<file path="config.mk">
export PLATFORM = ihp-sg13g2
export DESIGN_NAME = roll_controller
export DESIGN_NICKNAME = d
export VERILOG_FILES = /design/src/rtl/roll_controller.sv
export SDC_FILE = /design/constraint.sdc
export NUM_CORES = 1
export LEC_CHECK = 0
export BUFFER_PORTS_ARGS = -buffer_cell sg13g2_buf_2
export CAP_MARGIN = 40
export CORE_ASPECT_RATIO = 1.1
export CORE_MARGIN = 20
export CORE_UTILIZATION = 54
export DETAILED_ROUTE_END_ITERATION = 8
export PLACE_DENSITY = 0.81
export SETUP_SLACK_MARGIN = 0.02
export SYNTH_ARGS = -nofsm -noshare
export SYNTH_HDL_FRONTEND = slang
export SYNTH_SLANG_ARGS = --single-unit
</file>
<file path="constraint.sdc">
create_clock -name clk -period 1.3 [get_ports clk]
set_input_delay 0.065 -clock clk [delete_from_list [all_inputs] [get_ports clk]]
set_output_delay 0.065 -clock clk [all_outputs]
set_load 0.1 [all_outputs]
</file>
<file path="src/rtl/roll_controller.sv">
// rtl/roll_controller.sv - dice roll sequencer: button sync, LFSR, timed animation, scoring
module roll_controller #(
  parameter int ANIM_DIV   = 2500000,
  parameter int ROLL_STEPS = 12,
  parameter int TARGET     = 30,
  parameter int SCORE_W    = 6
) (
  input  logic               clk,
  input  logic               reset,
  input  logic [1:0]         state,
  input  logic               roll_btn,
  output logic               die_rolled_n,
  output logic [2:0]         die_val,
  output logic [SCORE_W-1:0] p1_score,
  output logic [SCORE_W-1:0] p2_score,
  output logic               has_won,
  output logic [1:0]         winner,
  output logic               busy,
  output logic [15:0]        rand_q
);

  localparam int DIV_W  = $clog2(ANIM_DIV + 1);
  localparam int STEP_W = $clog2(ROLL_STEPS + 1);

  typedef enum logic [2:0] {IDLE, ROLLING, LATCH, ADD, DONE} fsm_t;

  fsm_t              fsm;
  logic              btn_meta;
  logic              btn_sync;
  logic              armed;
  logic              player_p1;
  logic [DIV_W-1:0]  div_cnt;
  logic [STEP_W-1:0] step_cnt;
  logic              press;
  logic              lfsr_fb;
  logic [SCORE_W-1:0] cur_score;
  logic [SCORE_W-1:0] new_score;
  logic [SCORE_W:0]   sum;

  assign press   = ~btn_sync & armed;
  assign lfsr_fb = rand_q[15] ^ rand_q[13] ^ rand_q[12] ^ rand_q[10];
  assign busy    = (fsm != IDLE);

  // Saturating add for whichever player was captured at press time
  always_comb begin
    cur_score = player_p1 ? p1_score : p2_score;
    sum       = {1'b0, cur_score} + (SCORE_W+1)'(die_val);
    new_score = sum[SCORE_W] ? {SCORE_W{1'b1}} : sum[SCORE_W-1:0];
  end

  always_ff @(posedge clk) begin
    if (reset) begin
      btn_meta     <= 1'b1;
      btn_sync     <= 1'b1;
      armed        <= 1'b1;
      rand_q       <= 16'hACE1;
      fsm          <= IDLE;
      player_p1    <= 1'b0;
      div_cnt      <= '0;
      step_cnt     <= '0;
      die_rolled_n <= 1'b1;
      die_val      <= 3'd1;
      p1_score     <= '0;
      p2_score     <= '0;
      has_won      <= 1'b0;
      winner       <= 2'b00;
    end else begin
      btn_meta     <= roll_btn;
      btn_sync     <= btn_meta;
      rand_q       <= {rand_q[14:0], lfsr_fb};
      // A press disarms until the button is seen released again
      armed        <= btn_sync;
      die_rolled_n <= 1'b1;
      if (state == 2'b00) begin
        fsm      <= IDLE;
        p1_score <= '0;
        p2_score <= '0;
        has_won  <= 1'b0;
        winner   <= 2'b00;
        die_val  <= 3'd1;
      end else begin
        case (fsm)
          IDLE: begin
            if (press && (state == 2'b01 || state == 2'b10)) begin
              player_p1 <= state[0];
              div_cnt   <= '0;
              step_cnt  <= '0;
              die_val   <= 3'd1;
              fsm       <= ROLLING;
            end
          end
          ROLLING: begin
            if (div_cnt == DIV_W'(ANIM_DIV - 1)) begin
              div_cnt  <= '0;
              step_cnt <= step_cnt + 1'b1;
              if (step_cnt == STEP_W'(ROLL_STEPS - 1)) begin
                fsm <= LATCH;
              end else begin
                die_val <= (die_val == 3'd6) ? 3'd1 : die_val + 3'd1;
              end
            end else begin
              div_cnt <= div_cnt + 1'b1;
            end
          end
          LATCH: begin
            die_val <= 3'(rand_q[7:0] % 8'd6) + 3'd1;
            fsm     <= ADD;
          end
          ADD: begin
            if (player_p1) p1_score <= new_score;
            else           p2_score <= new_score;
            if (32'(new_score) >= 32'(TARGET)) begin
              has_won <= 1'b1;
              winner  <= player_p1 ? 2'b01 : 2'b10;
            end
            die_rolled_n <= 1'b0;
            fsm          <= DONE;
          end
          DONE:    fsm <= IDLE;
          default: fsm <= IDLE;
        endcase
      end
    end
  end

endmodule

</file>
Word-level counts from Yosys, hierarchy flattened
Index checks and enable logic that the tools add are counted.

word-level totals
  register bits after elaboration = 68
  input port bits = 5
  output and inout port bits = 36
  logic and storage cells = 74

cells by class
  add/sub/neg operators = 5
  div/mod/pow operators = 1
  $lt $le $gt $ge = 1
  equal/unequal tests = 12
  mux-type cells = 18
  bitwise logic cells = 7
  reduce and logical (&&, ||, !) cells = 16

operators by type and width
  cell                     number
  $mux W22                 2
  $pmux W22 S2             1
  $add A22 B1 Y22 const B  1
  $eq A22 B22 Y1 const B   1
  $mux W3                  6
  $mux W6                  2
  $pmux W3 S4              1
  $pmux W3 S3              1
  $reduce_and A3 Y1        3
  $mod A8 B3 Y8 const B    1
  $mux W4                  2
  $ne A2 B2 Y1 const B     4
  $pmux W4 S2              1
  $reduce_and A4 Y1        2
  $add A6 B3 Y7            1
  $add A3 B1 Y3 const B    2
  $eq A3 B2 Y1 const B     2
  $ge A6 B5 Y1 const B     1
  $reduce_and A2 Y1        3
  $reduce_bool A3 Y1       2
  $add A4 B1 Y4 const B    1
  $eq A4 B4 Y1 const B     1
  $eq A3 B1 Y1 const B     1
  $eq A3 B3 Y1 const B     1
  other kinds (13)         17

Longest topological paths before layout
  depth in word-level cells = 5
  depth in mapped cells = 10
  gate-level depth less buffers = 7

Worst setup path after synthesis
OpenSTA, ideal clock, no wires.

  kind = register to register
  start = register rand_q[6]
  end = register die_val[2]
  library setup time = 0.125 ns
  arrival time = 1.485 ns
  required time = 1.175 ns
  path slack = -0.310 ns
  stages on the path, launching flop included = 9
  path buffers = 1
  period minus slack after synthesis = 1.610 ns
  cell sequence = dfrbpq_1 buf_4 nand3b_1 o21ai_1 a221oi_1 a21oi_1 a21o_1 a221oi_1 o21ai_1

between the ends
  word-level cells in the longest chain between the ends = 3

ends and longest elaborated chain
  element                   RTL line  source
  start: declaration        19        output logic [15:0] rand_q
  start signal: assignment  70        rand_q <= {rand_q[14:0], lfsr_fb};
  $mod A8 B3 Y8             106       die_val <= 3'(rand_q[7:0] % 8'd6) + 3'd1;
  $add A3 B1 Y3             106
  $pmux W3 S3               82        case (fsm)
  end signal: assignment    99        die_val <= (die_val == 3'd6) ? 3'd1 : die_val + 3'd1;
  end signal: assignment    106
  end: declaration          13        output logic [2:0] die_val,

Every way passes these cells.
A chain may end at the register's enable or synchronous reset.

Worst setup path in the final report
  start = register player_p1
  end = register p1_score[4]

between the ends
  word-level cells in the longest chain between the ends = 3
  elaborated cells between the ends (all ways) = 4
  those cells by class = 1 x add/sub; 2 x mux; 1 x reduce/logical

ends and longest elaborated chain
  element                   RTL line  source
  start: declaration        31        logic player_p1;
  start signal: assignment  85        player_p1 <= state[0];
  $mux W6                   46        cur_score = player_p1 ? p1_score : p2_score;
  $add A6 B3 Y7             47        sum = {1'b0, cur_score} + (SCORE_W+1)'(die_val);
  $mux W6                   48        new_score = sum[SCORE_W] ? {SCORE_W{1'b1}} : sum[SCORE_W-1:0];
  end signal: assignment    110       if (player_p1) p1_score <= new_score;
  end: declaration          14        output logic [SCORE_W-1:0] p1_score,

Parallel ways exist; a longest one is shown, timed or not.

==> metrics.txt <==
leading area contributor after synthesis=dfrbpq_1; sequential share of the synthesized area=a little under half; most common cell in the netlist=dfrbpq_1; via count=3685; # rows=31; Avg WL per Cell=between 20 and 25 um; IO buf count=40; Vias/cell=roughly 5.6; Clk pin slew, worst setup/hold paths=~0.030 ns; top post-synthesis cells by count=68 x dfrbpq_1, 52 x nor2_1, 32 x a21oi_1, 25 x nor2b_1, 22 x nand2_1; Mapped Cells=approximately 440; clock root buffer=buf_4; CTS tree=built; CP max FO=6; critical path arrival=roughly 1.7 ns; initial antenna violation count=0; Cell Area, Synth=a little over 7000 um2; area share of the largest cell type after synthesis=between 40 and 50%; CTS buffer count=17; number of antenna diodes=0; first-pass GRT wire length=approximately 22000 um; Finished Layout Cells=between 600 and 700; total grt overflow=0; Final Cycle Share=112%; Least-Margin Pin Slew=roughly 0.26 ns; Leak=289 nW; IO Pins=41; critical path startpoint category=flip-flop; MaxCap Viol Count=0; P&R area growth vs syn=28.8%; dpl cell area=just over 8000 um2; Max clock buf depth=2; CTS sink cnt=68; number of synthesis warnings=1; worst min path class=in -> reg; Routed WL=between 10000 and 15000 um; min Tclk post-route=between 1 and 1.5 ns; DRC=0; Worst VDD drop=approximately 5600 uV; GPL Wtd Cong=0.459; failing checks=fanout limit, setup timing; pins over their fanout limit=1; Die ar.=23900 um2; power per cell area=between 500 and 600 nW/um2; aggregate global-route resource usage=7.97%; Clock Latency Late Sink=~0.33 ns; relative slew slack=between 80% and 90%; status=finished, violations left; Design Power=between 4 and 5 mW; number of setup violations in the final report=21; cell area after layout=9140 um2; Iter 0 DRT Violations=between 200 and 250; Layout Nets=around 650; Max Fclk=approximately 690 MHz; RSZ-0062 raised after global routing=true; Final Hold Vio Count=0; DRT antenna net count=0; Netlist cell types=34; fraction of layout cells with a size suffix above 1=between 20% and 30%; Inst Count DP=between 500 and 600; area of the core=12800 um2; Die H=between 150 and 200 um; fin. max-slew vios=0; largest net degree at the start of global routing=17; largest cells by area after synthesis=dfrbpq_1 47%, nor2_1 5.3%, a21oi_1 4.1%; PnR worst setup slack=-0.158 ns; die width=around 150 um; critical path class=reg -> reg; H-Tree Depth=4; Tapcell Cnt=0; Synth Flop Type=dfrbpq_1; First-pass DRT Iterations=4; vias in the first global route=approximately 3500; #FFs+latches synth=between 60 and 70; Syn Area/Cell=16.1 um2; Starting Density=roughly 56%; HPWL Detailed=between 9000 and 10000 um; crit end category=flip-flop; Req. time, crit path=around 1.5 ns; Worst Skew=just over 0.005 ns
[area by class of cell]
type | instances | area (um2)
fill | 558 | 3630
timing repair buffer | 150 | 1290
clock inverter | 12 | 65.3
inverter | 20 | 109
sequential | 68 | 3370
clock buffer | 20 | 414
multi-input combinational | 319 | 3390
tie | 68 | 494
[critical path, stage by stage (launching register included)]
cell      delay (ns)
dfrbpq_2        0.20
buf_8           0.09
and2_2          0.10
buf_1           0.07
a221oi_1        0.17
buf_1           0.14
a21oi_2         0.09
o21ai_1         0.15
mux2_1          0.23
a21oi_2         0.07
nor2_1          0.04
[cell families (layout without fill, tap and decap cells)]
kind of cell	count (synthesis)	count (layout)	share of synthesized area, %
and+or+nand+nor	208	208	26.5
AOI/OAI and AO/OA	72	72	10.3
DFF	68	68	47.0
buffers and inverters	54	202	7.62
xor gates and xnor gates	30	30	6.14
muxes	9	9	2.33
other	1	68	0.102
[flip-flops by register name (all words and copies together), names as in the netlist, 2 cells and up]
signal    cells
div_cnt      22
p2_score      6
p1_score      6
fsm           3
step_cnt      4
die_val       3
winner        2
rand_q       16
[placed cells by master, fill, tap and decap left out, types with 8 or more instances in the layout]
cell type,count
nor2b_1,19
buf_1,84
inv_1,32
a21oi_1,17
tiehi,68
xor2_1,14
nand4_1,13
buf_2,62
or2_1,19
dfrbpq_1,46
nand2b_1,12
mux2_1,8
dfrbpq_2,22
and2_1,16
nand2_1,20
xnor2_1,16
nand3_1,13
buf_8,20
nor2_1,43
nor2_2,13
a21oi_2,15
o21ai_1,19
a221oi_1,8
[final timing paths]
kind	startpoint	endpoint	slack, ns	cells past startpoint
max	player_p1$_SDFFE_PP0P_	p1_score[4]$_SDFFE_PP0P_	-0.16	10
min	state[0]	player_p1$_SDFFE_PP0P_	0.04	3
max reg2reg	player_p1$_SDFFE_PP0P_	p1_score[4]$_SDFFE_PP0P_	-0.16	10
min reg2reg	rand_q[11]$_SDFF_PP1_	rand_q[12]$_SDFF_PP0_	0.27	1
[what timing repair did]
item,CTS,global route
hold buffers,2,0
pin swaps,25,34
setup buffers,12,20
gates resized for setup,13,43
hold endpoints to repair,4,0
endpoints found under the setup margin,32,41
[where the power goes]
part / internal, mW / switching (mW)
Clock: 0.980 / 0.630
Combinational: 0.114 / 0.260
Sequential: 2.84 / 0.0245
[through the flow]
stage	utilization (%)	worst slack [ns]	hold WS (ns)	TNS, ns
finish	71.6	-0.158	0.0354	-1.61
detailed placement	64.0	-0.103	0.232	-0.995
floorplan	-	-0.0775	0.170	-0.341
CTS	69.2	-0.0290	0.0182	-0.100
global route	71.6	-0.214	0.00403	-3.82
global placement	64.0	-0.0148	0.234	-0.0460
[metal layers]
| layer | routed length, um | GRT usage (%) | up-vias |
|---|---|---|---|
| Metal1 | - | - | 1882 |
| Metal2 | 8410 | 22.4 | 1658 |
| Metal3 | 5010 | 10.7 | 143 |
| Metal4 | 706 | 0.114 | 2 |
| Metal5 | 19 | 0 | - |
(Power assumes the default switching activity.)
